### config.mk
export PLATFORM = asap7
export DESIGN_NAME = sevga_snoop_fifo
export DESIGN_NICKNAME = d
export VERILOG_FILES = /design/src/rtl/sevga_snoop_fifo.sv
export SDC_FILE = /design/constraint.sdc
export NUM_CORES = 1
export LEC_CHECK = 0
export BUFFER_PORTS_ARGS = -buffer_cell BUFx2_ASAP7_75t_R
export CELL_PAD_IN_SITES_DETAIL_PLACEMENT = 0
export CELL_PAD_IN_SITES_GLOBAL_PLACEMENT = 1
export CORE_MARGIN = 0.5
export CORE_UTILIZATION = 40
export CORNER = WC
export CTS_BUF_LIST = BUFx8_ASAP7_75t_R
export CTS_CLUSTER_DIAMETER = 40
export DETAILED_ROUTE_END_ITERATION = 10
export GPL_TIMING_DRIVEN = 1
export PLACE_DENSITY = 0.8
export SLEW_MARGIN = 20
export SYNTH_ARGS = -nofsm -noshare
export SYNTH_HDL_FRONTEND = slang
export SYNTH_SLANG_ARGS = --single-unit
### constraint.sdc
# times in ps, capacitances in fF
create_clock -name pixClk -period 580 [get_ports pixClk]
set_clock_uncertainty 15 [all_clocks]
set_input_delay 58 -clock pixClk [delete_from_list [all_inputs] [get_ports pixClk]]
set_output_delay 58 -clock pixClk [all_outputs]
set_load 10 [all_outputs]
### src/rtl/sevga_snoop_fifo.sv
// Write-posting FIFO between the 68000 framebuffer-write decoder and the VRAM port.
// CPU writes are captured via synchronised strobes and drained one byte per free VRAM slot.
module sevga_snoop_fifo #(
    parameter int DEPTH = 4,
    parameter int AW    = 15
) (
    input  logic                     pixClk,
    input  logic                     nReset,
    input  logic                     cpuHit,
    input  logic                     cpuBufSel,
    input  logic [13:0]              cpuWordAddr,
    input  logic [15:0]              cpuData,
    input  logic                     ncpuAS,
    input  logic                     ncpuUDS,
    input  logic                     ncpuLDS,
    input  logic                     readSlot,
    output logic [AW-1:0]            wrAddr,
    output logic [7:0]               wrData,
    output logic                     nwrWE,
    output logic                     nwrCE0,
    output logic                     nwrCE1,
    output logic [$clog2(DEPTH):0]   fifoCount,
    output logic                     overflow
);

    localparam int PW = $clog2(DEPTH);
    localparam int CW = PW + 1;

    typedef struct packed {
        logic        bufSel;
        logic [13:0] wordAddr;
        logic [15:0] data;
        logic        ude;
        logic        lde;
    } entryT;

    typedef enum logic { C_IDLE, C_WAIT_END } capStateT;
    typedef enum logic [1:0] { D_IDLE, D_HI, D_LO, D_HOLD } drainStateT;

    // Two-flop synchronisers; strobes idle high, hit idles low.
    logic [1:0] asSync, udsSync, ldsSync, hitSync;
    logic       syncAS, syncUDS, syncLDS, syncHit;

    always_ff @(negedge pixClk or negedge nReset) begin
        if (!nReset) begin
            asSync  <= 2'b11;
            udsSync <= 2'b11;
            ldsSync <= 2'b11;
            hitSync <= 2'b00;
        end else begin
            asSync  <= {asSync[0], ncpuAS};
            udsSync <= {udsSync[0], ncpuUDS};
            ldsSync <= {ldsSync[0], ncpuLDS};
            hitSync <= {hitSync[0], cpuHit};
        end
    end

    assign syncAS  = asSync[1];
    assign syncUDS = udsSync[1];
    assign syncLDS = ldsSync[1];
    assign syncHit = hitSync[1];

    // Capture FSM: one request per bus cycle, re-armed only once AS returns high.
    capStateT cState, cNext;
    logic     capReq;

    always_ff @(negedge pixClk or negedge nReset) begin
        if (!nReset) cState <= C_IDLE;
        else         cState <= cNext;
    end

    always_comb begin
        cNext  = cState;
        capReq = 1'b0;
        case (cState)
            C_IDLE: begin
                if (!syncAS && syncHit && (!syncUDS || !syncLDS)) begin
                    capReq = 1'b1;
                    cNext  = C_WAIT_END;
                end
            end
            C_WAIT_END: begin
                if (syncAS) cNext = C_IDLE;
            end
            default: cNext = C_IDLE;
        endcase
    end

    // FIFO storage and pointers; pointers wrap naturally since DEPTH is a power of two.
    entryT           mem [DEPTH];
    logic [PW-1:0]   wrPtr, rdPtr;
    logic [CW-1:0]   count;
    logic            full, push, pop;
    entryT           newEntry, head;
    logic [AW-1:0]   headAddr;

    assign full      = (count == CW'(DEPTH));
    assign push      = capReq && (!full || pop);
    assign head      = mem[rdPtr];
    assign headAddr  = AW'({head.bufSel, head.wordAddr});
    assign fifoCount = count;

    always_comb begin
        newEntry.bufSel   = cpuBufSel;
        newEntry.wordAddr = cpuWordAddr;
        newEntry.data     = cpuData;
        newEntry.ude      = ~syncUDS;
        newEntry.lde      = ~syncLDS;
    end

    always_ff @(negedge pixClk) begin
        if (push) mem[wrPtr] <= newEntry;
    end

    always_ff @(negedge pixClk or negedge nReset) begin
        if (!nReset) begin
            wrPtr    <= '0;
            rdPtr    <= '0;
            count    <= '0;
            overflow <= 1'b0;
        end else begin
            if (push) wrPtr <= wrPtr + 1'b1;
            if (pop)  rdPtr <= rdPtr + 1'b1;
            case ({push, pop})
                2'b10:   count <= count + 1'b1;
                2'b01:   count <= count - 1'b1;
                default: ;
            endcase
            if (capReq && full && !pop) overflow <= 1'b1;
        end
    end

    // Drain FSM: entry into a write state only on an edge where readSlot was low,
    // so a strobe never lands in a fetch-owned cycle.
    drainStateT dState, dNext;

    always_comb begin
        dNext = dState;
        pop   = 1'b0;
        case (dState)
            D_IDLE: begin
                if (count != '0 && !readSlot) dNext = head.ude ? D_HI : D_LO;
            end
            D_HI: begin
                if (head.lde) begin
                    dNext = readSlot ? D_HOLD : D_LO;
                end else begin
                    pop   = 1'b1;
                    dNext = D_IDLE;
                end
            end
            D_HOLD: begin
                if (!readSlot) dNext = D_LO;
            end
            D_LO: begin
                pop   = 1'b1;
                dNext = D_IDLE;
            end
            default: dNext = D_IDLE;
        endcase
    end

    // Outputs are registered from the next state so they line up with the state register.
    always_ff @(negedge pixClk or negedge nReset) begin
        if (!nReset) begin
            dState <= D_IDLE;
            nwrWE  <= 1'b1;
            nwrCE0 <= 1'b1;
            nwrCE1 <= 1'b1;
            wrAddr <= '0;
            wrData <= '0;
        end else begin
            dState <= dNext;
            nwrWE  <= 1'b1;
            nwrCE0 <= 1'b1;
            nwrCE1 <= 1'b1;
            case (dNext)
                D_HI: begin
                    nwrWE  <= 1'b0;
                    nwrCE0 <= 1'b0;
                    wrAddr <= headAddr;
                    wrData <= head.data[15:8];
                end
                D_LO: begin
                    nwrWE  <= 1'b0;
                    nwrCE1 <= 1'b0;
                    wrAddr <= headAddr;
                    wrData <= head.data[7:0];
                end
                D_HOLD: wrAddr <= headAddr;
                default: ;
            endcase
        end
    end

endmodule

=== Word-level counts from Yosys, hierarchy flattened ===
Memory sizes are Yosys's and may differ from the RTL's.
Index checks and enable logic that the tools add are counted.

* RAM bits: 132
* Bits of input ports: 38
* Output and inout bits: 30
* Flip-flop bits (word level): 45
* Logic and storage cells: 71
* Memories: 1

* Add/subtract/negate cells: 4
* Eq/ne operators: 9
* Mux-type cells: 19
* Bitwise gates (word level): 3
* Reduce and logical (&&, ||, !) cells: 20

{| class="wikitable"
|+ Memories
! name !! depth !! width !! rd ports !! clocked after Yosys merged registers in !! write ports !! RTL line !! RTL
|-
| mem || 4 || 33 || 1 || 0 || 1 || 90 || <nowiki>entryT mem [DEPTH];</nowiki>
|}

{| class="wikitable"
|+ Operators by type and width
! cell !! number
|-
| $pmux 8 s2 || 1
|-
| $eq 2x2->1 const B || 5
|-
| $mux 1 || 10
|-
| $mux 2 || 4
|-
| $pmux 2 s4 || 1
|-
| $eq 2x1->1 const B || 3
|-
| $logic_and 1x1->1 || 6
|-
| $logic_not 1->1 || 6
|-
| $pmux 3 s2 || 1
|-
| $add 2x1->2 const B || 2
|-
| $pmux 1 s2 || 2
|-
| $reduce_bool 2->1 || 2
|-
| $add 3x1->3 const B || 1
|-
| $eq 3x3->1 const B || 1
|-
| $not 1->1 || 3
|-
| $reduce_bool 3->1 || 1
|-
| $reduce_or 3->1 || 1
|-
| $sub 3x1->3 const B || 1
|-
| $logic_not 2->1 || 1
|-
| $logic_or 1x1->1 || 2
|-
| $reduce_or 2->1 || 1
|}

=== Depth between registers and ports, before layout ===
Gate-level depths: netlist of run 1.

* Word-level depth: 8
* Gate-level depth with buffers: 8
* Mapped depth without buffers: 6

==> metrics.md, run 1 <==
| Metric | Value |
|---|---|
| CTS tree | `done` |
| R2R cell count | `8` |
| Die area | `350.5 µm²` |
| Hold Crit Start | `ldsSync[0]` |
| Max_cap viols | `0` |
| CP Class | `reg -> out` |
| Final worst setup slack | `-62.69 ps` |
| Failing checks | `negative setup slack` |
| Detailed router's first-iteration violation count | `189` |
| Post-Syn Area | `125.6 µm²` |
| R2R Setup Slk | `21 ps` |
| Util after Layout | `0.4759` |
| Setup_tns | `-1524 ps` |
| Wire length on M3 | `1272 µm` |
| Final Hold Vio Count | `0` |
| Yosys warnings | `1` |
| Critical path buffer and inverter count | `2` |
| GRT Total Usage | `0.09612` |
| Asr flop ratio synth | `0.2542` |
| Avg Inst Size Synth | `0.1293 µm²` |
| DR top layer | `M5` |
| WL final | `2714 µm` |
| DRT antenna net count | `0` |
| 1st-pass router iterations | `4` |
| Largest stage delay, worst path | `98 ps` |
| Slowest stage cell, crit path | `DFFASRHQNx1` |
| Seq/Total Area, Yosys | `0.4421` |
| CTS H-Tree Depth | `4` |
| Top delay family on crit path | `flip-flops` |
| Core ar. | `309.9 µm²` |
| Final Instance Count excl. Fillers | `1297` |
| Standard-cell row count | `65` |
| Fillcell total | `1588` |
| Synth Flop Type | `DFFLQNx1` |
| Placed insts | `1182` |
| Place WS | `-41.40 ps` |
| Final Max Slew Viols | `0` |
| Worst Tran Pin Value | `232.8 ps` |
| DPL Wire Length | `1659 µm` |
| Clock buffer depth | `2` |
| Largest cells by area after synthesis | `DFFLQNx1 (31%), DFFASRHQNx1 (14%), OA21x2 (9.4%)` |
| Post-cts hold buffer count | `0` |
| RR Startpoint | `fifoCount[0]` |
| Crit path cell chain | `INVx2, BUFx6f` |
| Worst skew pair latency | `120 ps` |
| Die Y-Extent | `18.72 µm` |
| Area Overhead vs Synth | `17.38%` |
| Final setup violation count | `30` |
| Share of the synthesized area in the top cell type | `0.3064` |
| Boundary pin count | `68` |
| N_diodes | `0` |
| Hold EP | `ldsSync[1]` |
| Largest vdd supply drop | `3.132 mV` |
| WP data arrival | `570 ps` |
| Initial core utilization | `0.4054` |
| Lkg Pwr | `1582 nW` |
| Port Buf Inserts | `67` |
| Largest net degree at the start of global routing | `57` |
| Fraction of layout cells with a size suffix above 1 | `0.3582` |
| Hold_ws | `52.02 ps` |
| Die W | `18.72 µm` |
| Worst Setup End Kind | `primary output` |
| Via count | `9077` |
| Total clock sinks | `177` |
| First-pass GRT wire length | `4174 µm` |
| WL M2 | `1126 µm` |
| CTS buffer count | `17` |
| Worst hold path class | `reg -> reg` |
| Total power draw | `1.741 mW` |
| M4 Wirelength | `273 µm` |
| Hold Path Cell Cnt | `1` |
| Status | `finished with violations` |
| Routed wire per std cell | `2.093 µm` |
| Slew HR | `0.2724` |
| Gate count after technology mapping | `972` |
| Vias per cell | `6.998` |
| Worst-path clk slew | `19 ps` |
| Most area-hungry cell type in the Yosys netlist | `DFFLQNx1` |
| Drc violations | `0` |
| Final nets | `1192` |
| CP Data Required Time | `507 ps` |
| Post-placement cell area | `133.9 µm²` |
| Critical path peak fanout | `2` |
| PwrDens | `11800 nW/µm²` |
| Remaining Overflow, GRT | `0` |
| Reg-to-reg endpoint | `mem[0][4]` |
| CP Launch Type | `flop` |
| Count of cell types in the netlist | `34` |
| Post-route cell area | `147.5 µm²` |
| Placer Congestion | `0.5483` |
| Clk root buf | `BUFx8` |
| Flops & latches, synth | `177` |
| RSZ-0062 raised after global routing | `yes` |
| Number of global-route vias before repair | `8055` |
-- worst register-to-register path: stages, from the launching register on --
cell and delay [ps]:
DFFASRHQNx1 98, BUFx2 41, BUFx2 36, NAND2x1 38
AOI211x1 25, OA31x2 75, BUFx4 100, OR3x1 70
OA21x2 28
-- flip-flops by register name, summed over array words and instances (netlist names), 2 cells and up --
register and cells:
fifoCount 3, rdPtr 2, wrAddr 15, asSync 2, wrPtr 2, ldsSync 2, udsSync 2, hitSync 2
wrData 8, mem 132, dState 2
-- area by class of cell --
cell class,instances,area [µm²],area share
clock buffers,18,3.149,0.02135
clock inverters,59,4.607,0.03124
inverters,176,8.150,0.05526
multi-input cells,548,56.67,0.3843
flip-flops and latches,177,55.55,0.3767
well taps,130,3.791,0.02570
tie cells,45,1.968,0.01335
repair buffers,144,13.59,0.09214
-- worst max-delay path by stage --
stage                       startpoint      endpoint  slack [ps]  cells past startpoint
after global routing      fifoCount[1]  fifoCount[1]         -76                      2
after detailed placement      readSlot         nwrWE         -41                      6
after CTS                 fifoCount[1]  fifoCount[1]         -66                      2
after global placement        readSlot     wrData[5]         -35                      6
after floorplan               readSlot         nwrWE         -20                      6
final                     fifoCount[2]  fifoCount[2]         -63                      2
-- repair_timing --
action,in CTS,in global routing
setup endpoints to repair,30,58
pin swaps,0,0
gates resized for setup,115,3
setup buffers,26,11
-- placed cells by master (no fill, tap or decap), types with 2 or more instances in the layout --
master,Yosys,layout
AOI21x1,2,2
INVx5,0,3
INVx2,1,28
CKINVDCx5p33,0,3
AO211x2,21,21
AOI211x1,3,3
NAND2x1,30,30
BUFx12f,0,2
OR3x1,121,121
AND3x1,34,34
DFFASRHQNx1,45,45
BUFx8,0,18
XNOR2x2,5,5
CKINVDCx8,0,3
OA31x2,2,2
AO21x1,96,96
AO31x2,2,2
TIEHIx1,1,45
AOI221x1,9,9
AO221x1,8,8
BUFx6f,5,34
DFFLQNx1,132,132
AND4x1,2,2
OA211x2,25,25
OA21x2,116,116
INVx3,2,4
BUFx2,53,95
INVx1,174,192
NOR2x1,27,27
AND2x2,37,37
BUFx3,11,11
-- cells in the mapped netlist (all sizes together) (3+ instances only) --
| cell | count |
|---|---|
| AND2 | 37 |
| AND3 | 34 |
| AO21 | 96 |
| AO211 | 21 |
| AO221 | 8 |
| AOI211 | 3 |
| AOI221 | 9 |
| BUF | 69 |
| DFFASRHQN | 45 |
| DFFLQN | 132 |
| INV | 177 |
| NAND2 | 30 |
| NOR2 | 28 |
| OA21 | 116 |
| OA211 | 25 |
| OR3 | 121 |
| XNOR2 | 5 |
-- report_power, final --
group | internal, mW | switching (mW)
Sequential | 0.538 | 0.0757
Clock | 0.106 | 0.137
Combinational | 0.441 | 0.441
Total | 1.08 | 0.654
-- logic make-up after synthesis --
family | Yosys count | synth area share
AND/OR/NAND/NOR | 254 | 0.1781
buffers and inverters | 246 | 0.1064
AO/OA/AOI/OAI | 289 | 0.2666
XOR/XNOR | 5 | 0.006383
other | 1 | 0.0003481
flip-flops | 177 | 0.4421
-- per-layer routing --
layer,vias to the layer above,GRT usage
M2,4924,0.2402
M6,0,0
M1,3544,-
M3,549,0.1824
M7,-,0
M4,60,0.02631
M5,0,0.02255
Note: power is estimated with default switching activity, not from simulation.
==> run 2: changes to the inputs <==
--- a/config.mk
+++ b/config.mk
@@ -16,6 +16,7 @@
 export DETAILED_ROUTE_END_ITERATION = 10
 export GPL_TIMING_DRIVEN = 1
 export PLACE_DENSITY = 0.8
+export RECOVER_POWER = 100
 export SLEW_MARGIN = 20
 export SYNTH_ARGS = -nofsm -noshare
 export SYNTH_HDL_FRONTEND = slang
==> run 2 against run 1 <==
  * The flow still finishes with violations (negative setup slack)
  * Cell area about the same
  * First-iteration DRC count decreased by 2.1%
  * Clock power about the same
  * Die area unchanged
  * Global-route usage unchanged
  * Combinational power about the same
  * Worst setup slack improved by 0.29 ps
  * Sequential power about the same
  * Flip-flop and latch count unchanged
  * Critical endpoint unchanged
  * Highest routed layer unchanged
==> metrics.md, run 2 (synthesis gave the netlist of run 1 again) <==
| Metric | Value |
|---|---|
| Switching power | `0.6536 mW` |
| Post-placement cell area | `133.9 µm²` |
| Port Buf Inserts | `67` |
| Total power draw | `1.739 mW` |
| Initial core utilization | `0.4054` |
| Fillcell total | `1588` |
| WP data arrival | `569 ps` |
| Worst Setup End Kind | `primary output` |
| Max_cap viols | `0` |
| Number of global-route vias before repair | `8055` |
| Clk root buf | `BUFx8` |
| Most frequent cells in the layout | `INVx1 (193), DFFLQNx1 (132), OR3x1 (121), OA21x2 (116)` |
| Placed insts | `1182` |
| Largest net degree at the start of global routing | `57` |
| Area Overhead vs Synth | `17.30%` |
| First-pass GRT wire length | `4174 µm` |
| Switching share of power | `0.3758` |
| RSZ-0062 raised after global routing | `yes` |
| Fraction of layout cells with a size suffix above 1 | `0.3573` |
| Reg with most FFs | `mem` |
| Critical path peak fanout | `2` |
| Failing checks | `negative setup slack` |
| DRT antenna net count | `0` |
| Place WS | `-41.40 ps` |
| Hold_ws | `51.98 ps` |
| Vias per cell | `7.007` |
| Via count | `9088` |
| Routed wire per std cell | `2.092 µm` |
| Placer Congestion | `0.5483` |
| Largest regs | `mem x132, wrAddr x15, wrData x8` |
| Slowest stage cell, crit path | `DFFASRHQNx1` |
| GRT Total Usage | `0.09612` |
| DPL Wire Length | `1659 µm` |
| Die area | `350.5 µm²` |
| Critical path buffer and inverter count | `2` |
| Final setup violation count | `42` |
| Fraction of power consumed by the clock network | `0.140` |
| CP Class | `reg -> out` |
| Commonest non-fill, non-tap cell in the layout | `INVx1` |
| Status | `finished with violations` |
| Total clock sinks | `177` |
| Sequential share of power | `0.353` |
| Final worst setup slack | `-62.40 ps` |
| Core ar. | `309.9 µm²` |
| Max reg flops | `132` |
| Worst hold path class | `reg -> reg` |
| Slew HR | `0.2798` |
| Die W | `18.72 µm` |
| Post-cts hold buffer count | `0` |
| Detailed router's first-iteration violation count | `185` |
| Crit path cell chain | `INVx2, BUFx6f` |
| CTS buffer count | `17` |
| Lkg Pwr | `1579 nW` |
| CP Launch Type | `flop` |
| Final Instance Count excl. Fillers | `1297` |
| Util after Layout | `0.4756` |
| CTS H-Tree Depth | `4` |
| Clock buffer depth | `2` |
| Post-route cell area | `147.4 µm²` |
| Cell Int Power | `1.084 mW` |
| Largest vdd supply drop | `3.062 mV` |
| PwrDens | `11800 nW/µm²` |
| Largest stage delay, worst path | `98 ps` |
| Top delay family on crit path | `flip-flops` |
| Drc violations | `0` |
| CTS tree | `done` |
| Remaining Overflow, GRT | `0` |
| Setup_tns | `-1596 ps` |
| N_diodes | `0` |
| Worst-path clk slew | `19 ps` |
| Worst skew pair latency | `120 ps` |
| Worst Tran Pin Value | `230.5 ps` |
| Final Hold Vio Count | `0` |
| Die Y-Extent | `18.72 µm` |
| Standard-cell row count | `65` |
| CP Data Required Time | `507 ps` |
| Final Max Slew Viols | `0` |
| Final nets | `1192` |
| Logic pwr share | `0.507` |
| Boundary pin count | `68` |
| 1st-pass router iterations | `4` |
| WL final | `2713 µm` |
==> run 2: cell types whose count changed in the layout (fill, tap and decap cells not counted) <==
cell | before | now
BUFx2 | 95 | 96
BUFx6f | 34 | 33
INVx1 | 192 | 193
INVx3 | 4 | 3
==> run 2: cell type report <==
class | count | area (µm²) | area share
Inverter | 176 | 8.121 | 0.05510
Clock inverter | 59 | 4.607 | 0.03126
Timing Repair Buffer | 144 | 13.52 | 0.09171
Tie cell | 45 | 1.968 | 0.01336
Multi-Input combinational cell | 548 | 56.67 | 0.3845
Tap cell | 130 | 3.791 | 0.02572
Sequential cell | 177 | 55.55 | 0.3769
Clock buffer | 18 | 3.149 | 0.02137
==> run 2: what timing repair did <==
action,CTS,global route
endpoints found under the setup margin,30,58
setup buffers,26,11
gates resized for setup,115,3
==> run 2: power groups by stage <==
stage / clock, mW / combinational [mW] / sequential [mW]
finish: 0.243 / 0.883 / 0.614
global route: 0.258 / 0.921 / 0.622
CTS: 0.246 / 0.866 / 0.615
detailed placement: 0.0137 / 0.802 / 0.620
global placement: 0.0137 / 0.798 / 0.619
floorplan: 0.0137 / 0.708 / 0.612
==> run 2: path summary, 6_finish.rpt <==
path                                    from           end  slack (ps)  cells past startpoint
worst max-delay path            fifoCount[2]  fifoCount[2]         -62                      2
worst min-delay path              ldsSync[0]    ldsSync[1]          52                      1
worst max register to register      rdPtr[0]     wrData[7]         -11                      7
worst min register to register    ldsSync[0]    ldsSync[1]          52                      1
max in group asynchronous             nReset     wrAddr[5]         180                      2
min in group asynchronous             nReset    hitSync[1]         232                      1
==> run 2: layer usage <==
| metal | global-route usage | vias up | wire length [µm] |
|---|---|---|---|
| M4 | 0.02631 | 60 | 280 |
| M6 | 0 | 0 | 0 |
| M3 | 0.1824 | 551 | 1273 |
| M2 | 0.2402 | 4933 | 1119 |
| M5 | 0.02255 | 0 | 40 |
| M1 | - | 3544 | - |
| M7 | 0 | - | 0 |
==> run 3: changes to the inputs <==
--- a/config.mk
+++ b/config.mk
@@ -9,13 +9,13 @@
 export CELL_PAD_IN_SITES_DETAIL_PLACEMENT = 0
 export CELL_PAD_IN_SITES_GLOBAL_PLACEMENT = 1
 export CORE_MARGIN = 0.5
-export CORE_UTILIZATION = 40
+export CORE_UTILIZATION = 50
 export CORNER = WC
 export CTS_BUF_LIST = BUFx8_ASAP7_75t_R
 export CTS_CLUSTER_DIAMETER = 40
 export DETAILED_ROUTE_END_ITERATION = 10
 export GPL_TIMING_DRIVEN = 1
-export PLACE_DENSITY = 0.8
+export PLACE_DENSITY = 0.94
 export RECOVER_POWER = 100
 export SLEW_MARGIN = 20
 export SYNTH_ARGS = -nofsm -noshare
==> constraint.sdc (replaced) <==
# times in ps, capacitances in fF
create_clock -name pixClk -period 580 [get_ports pixClk]
set_clock_uncertainty 15 [all_clocks]
set_input_delay 116 -clock pixClk [delete_from_list [all_inputs] [get_ports pixClk]]
set_output_delay 116 -clock pixClk [all_outputs]
set_load 10 [all_outputs]
==> run 3 against run 2 <==
  * Die area is 19% lower
  * Core utilization is 12 points higher
  * Global-route usage is 1.3 points higher
  * The flow still finishes with violations (negative setup slack)
  * Cell area is 0.61% lower
  * First-iteration DRC count is 11% lower
  * Worst setup slack worse by 55 ps
  * Combinational power hardly changed
==> metrics.md, run 3 (synthesis gave the netlist of run 1 again) <==
| Metric | Value |
|---|---|
| Port Buf Inserts | `67` |
| Routed wire per std cell | `1.933 µm` |
| Drc violations | `0` |
| Area Overhead vs Synth | `16.58%` |
| Slowest stage cell, crit path | `DFFASRHQNx1` |
| WL M2 | `954 µm` |
| Critical path buffer and inverter count | `2` |
| Most frequent cells in the layout | `INVx1 (193), DFFLQNx1 (132), OR3x1 (121), BUFx2 (118), OA21x2 (116)` |
| Largest net degree at the start of global routing | `73` |
| CP Data Required Time | `449 ps` |
| Switching share of power | `0.3737` |
| Final Max Slew Viols | `0` |
| WP data arrival | `566 ps` |
| Total clock sinks | `177` |
| Worst Tran Pin Value | `234.7 ps` |
| Worst Setup End Kind | `primary output` |
| Critical path peak fanout | `2` |
| CTS tree | `done` |
| Status | `finished with violations` |
| Fraction of layout cells with a size suffix above 1 | `0.3649` |
| Crit path cell chain | `INVx3, BUFx6f` |
| Top delay family on crit path | `flip-flops` |
| Vias per cell | `6.965` |
| Largest vdd supply drop | `5.487 mV` |
| CTS H-Tree Depth | `4` |
| Clock buffer depth | `2` |
| Largest regs | `mem x132, wrAddr x15, wrData x8` |
| Wire length on M3 | `1203 µm` |
| 1st-pass router iterations | `4` |
| PwrDens | `11840 nW/µm²` |
| Final worst setup slack | `-117.1 ps` |
| Placer Congestion | `0.5545` |
| Core ar. | `246.9 µm²` |
| Sequential share of power | `0.354` |
| Boundary pin count | `68` |
| Total power draw | `1.735 mW` |
| Place WS | `-95.09 ps` |
| Die area | `284.0 µm²` |
| CP Launch Type | `flop` |
| Failing checks | `negative setup slack` |
| Clk root buf | `BUFx8` |
| Largest stage delay, worst path | `103 ps` |
| Worst skew pair latency | `119 ps` |
| CP Class | `reg -> out` |
| Logic pwr share | `0.509` |
| DRT antenna net count | `0` |
| Worst-path clk slew | `16 ps` |
| Switching power | `0.6483 mW` |
| Via count | `9033` |
| DR top layer | `M5` |
| WL final | `2507 µm` |
| Fillcell total | `1255` |
| Commonest non-fill, non-tap cell in the layout | `INVx1` |
| Number of global-route vias before repair | `8120` |
| Die W | `16.85 µm` |
| N_diodes | `0` |
| Max_cap viols | `0` |
| Slew HR | `0.2665` |
| Final nets | `1206` |
| Standard-cell row count | `58` |
| Cell Int Power | `1.085 mW` |
| Worst hold path class | `reg -> reg` |
| CTS buffer count | `17` |
| Remaining Overflow, GRT | `0` |
| First-pass GRT wire length | `3961 µm` |
| Detailed router's first-iteration violation count | `165` |
| Max reg flops | `132` |
| Final Hold Vio Count | `0` |
| DPL Wire Length | `1633 µm` |
| GRT Total Usage | `0.1093` |
| Reg with most FFs | `mem` |
| Multi-input gate area | `56.67 µm²` |
| Setup_tns | `-4350 ps` |
| Die Y-Extent | `16.85 µm` |
| FF/Latch Area | `55.55 µm²` |
| Fraction of power consumed by the clock network | `0.137` |
| Initial core utilization | `0.5088` |
| Final setup violation count | `120` |
| RSZ-0062 raised after global routing | `yes` |
| M4 Wirelength | `292 µm` |
| Lkg Pwr | `1577 nW` |
==> run 3: cell count changes in the layout (fill, tap and decap cells not counted), moves of 3 or more <==
| cell | delta |
|---|---|
| BUFx2 | +22 |
| BUFx3 | -4 |
| CKINVDCx5p33 | -3 |
| CKINVDCx8 | -3 |
| INVx3 | +3 |
| INVx6 | +4 |
==> run 3: path summary, 6_finish.rpt <==
check | startpoint | end | slack, ps | cells past startpoint
max | fifoCount[1] | fifoCount[1] | -117 | 2
min | asSync[0] | asSync[1] | 50 | 1
max reg2reg | rdPtr[0] | mem[0][28] | -19 | 6
min reg2reg | asSync[0] | asSync[1] | 50 | 1
max in group asynchronous | nReset | wrPtr[0] | 104 | 3
min in group asynchronous | nReset | rdPtr[0] | 270 | 1
==> run 3: final cells by class <==
cell class	instances	share of cell area
Sequential cell	177	0.3793
Tie cell	45	0.01344
Multi-Input combinational cell	548	0.3869
Inverter	176	0.05584
Tap cell	116	0.02309
Clock buffer	18	0.02150
Timing Repair Buffer	158	0.09556
Clock inverter	59	0.02439
==> run 3: per-layer routing <==
layer	track usage	vias to the layer above
M5	0.02423	0
M4	0.02663	69
M3	0.2133	567
M1	-	3572
M7	0	-
M6	0	0
M2	0.2718	4825
==> run 3: worst reg2reg max path: cells and delay by family, from the launching register on <==
kind                   cells  stage delay (ps)
AO/OA/AOI/OAI              3              173
buffers and inverters      2              182
flip-flops                 1              124
AND/OR/NAND/NOR            1               69
==> run 3: power groups by stage <==
stage / logic (mW) / clock network [mW] / registers, mW
6_report: 0.883 / 0.237 / 0.614
5_1_grt: 0.922 / 0.250 / 0.623
3_5_place_dp: 0.821 / 0.0137 / 0.625
3_3_place_gp: 0.814 / 0.0137 / 0.623
4_1_cts: 0.877 / 0.238 / 0.615
2_1_floorplan: 0.710 / 0.0137 / 0.617
==> run 3: what timing repair did <==
| action | 4_1_cts | 5_1_grt |
|---|---|---|
| endpoints found under the hold margin | 0 | 0 |
| resized for setup | 90 | 0 |
| hold buffers | 0 | 0 |
| endpoints found under the setup margin | 30 | 30 |
| setup buffers | 18 | 7 |
==> run 3: per-stage QoR <==
step                      hold WS (ps)  area, µm²  utilization  std cells
after CTS                        50.37      146.2       0.5922       1290
after global placement           52.95      136.0       0.5510       1196
final                            50.34      146.5       0.5932       1297
after global routing             50.87      146.5       0.5932       1297
after detailed placement         52.97      136.0       0.5510       1196
after floorplan                  52.23      128.0            -       1016
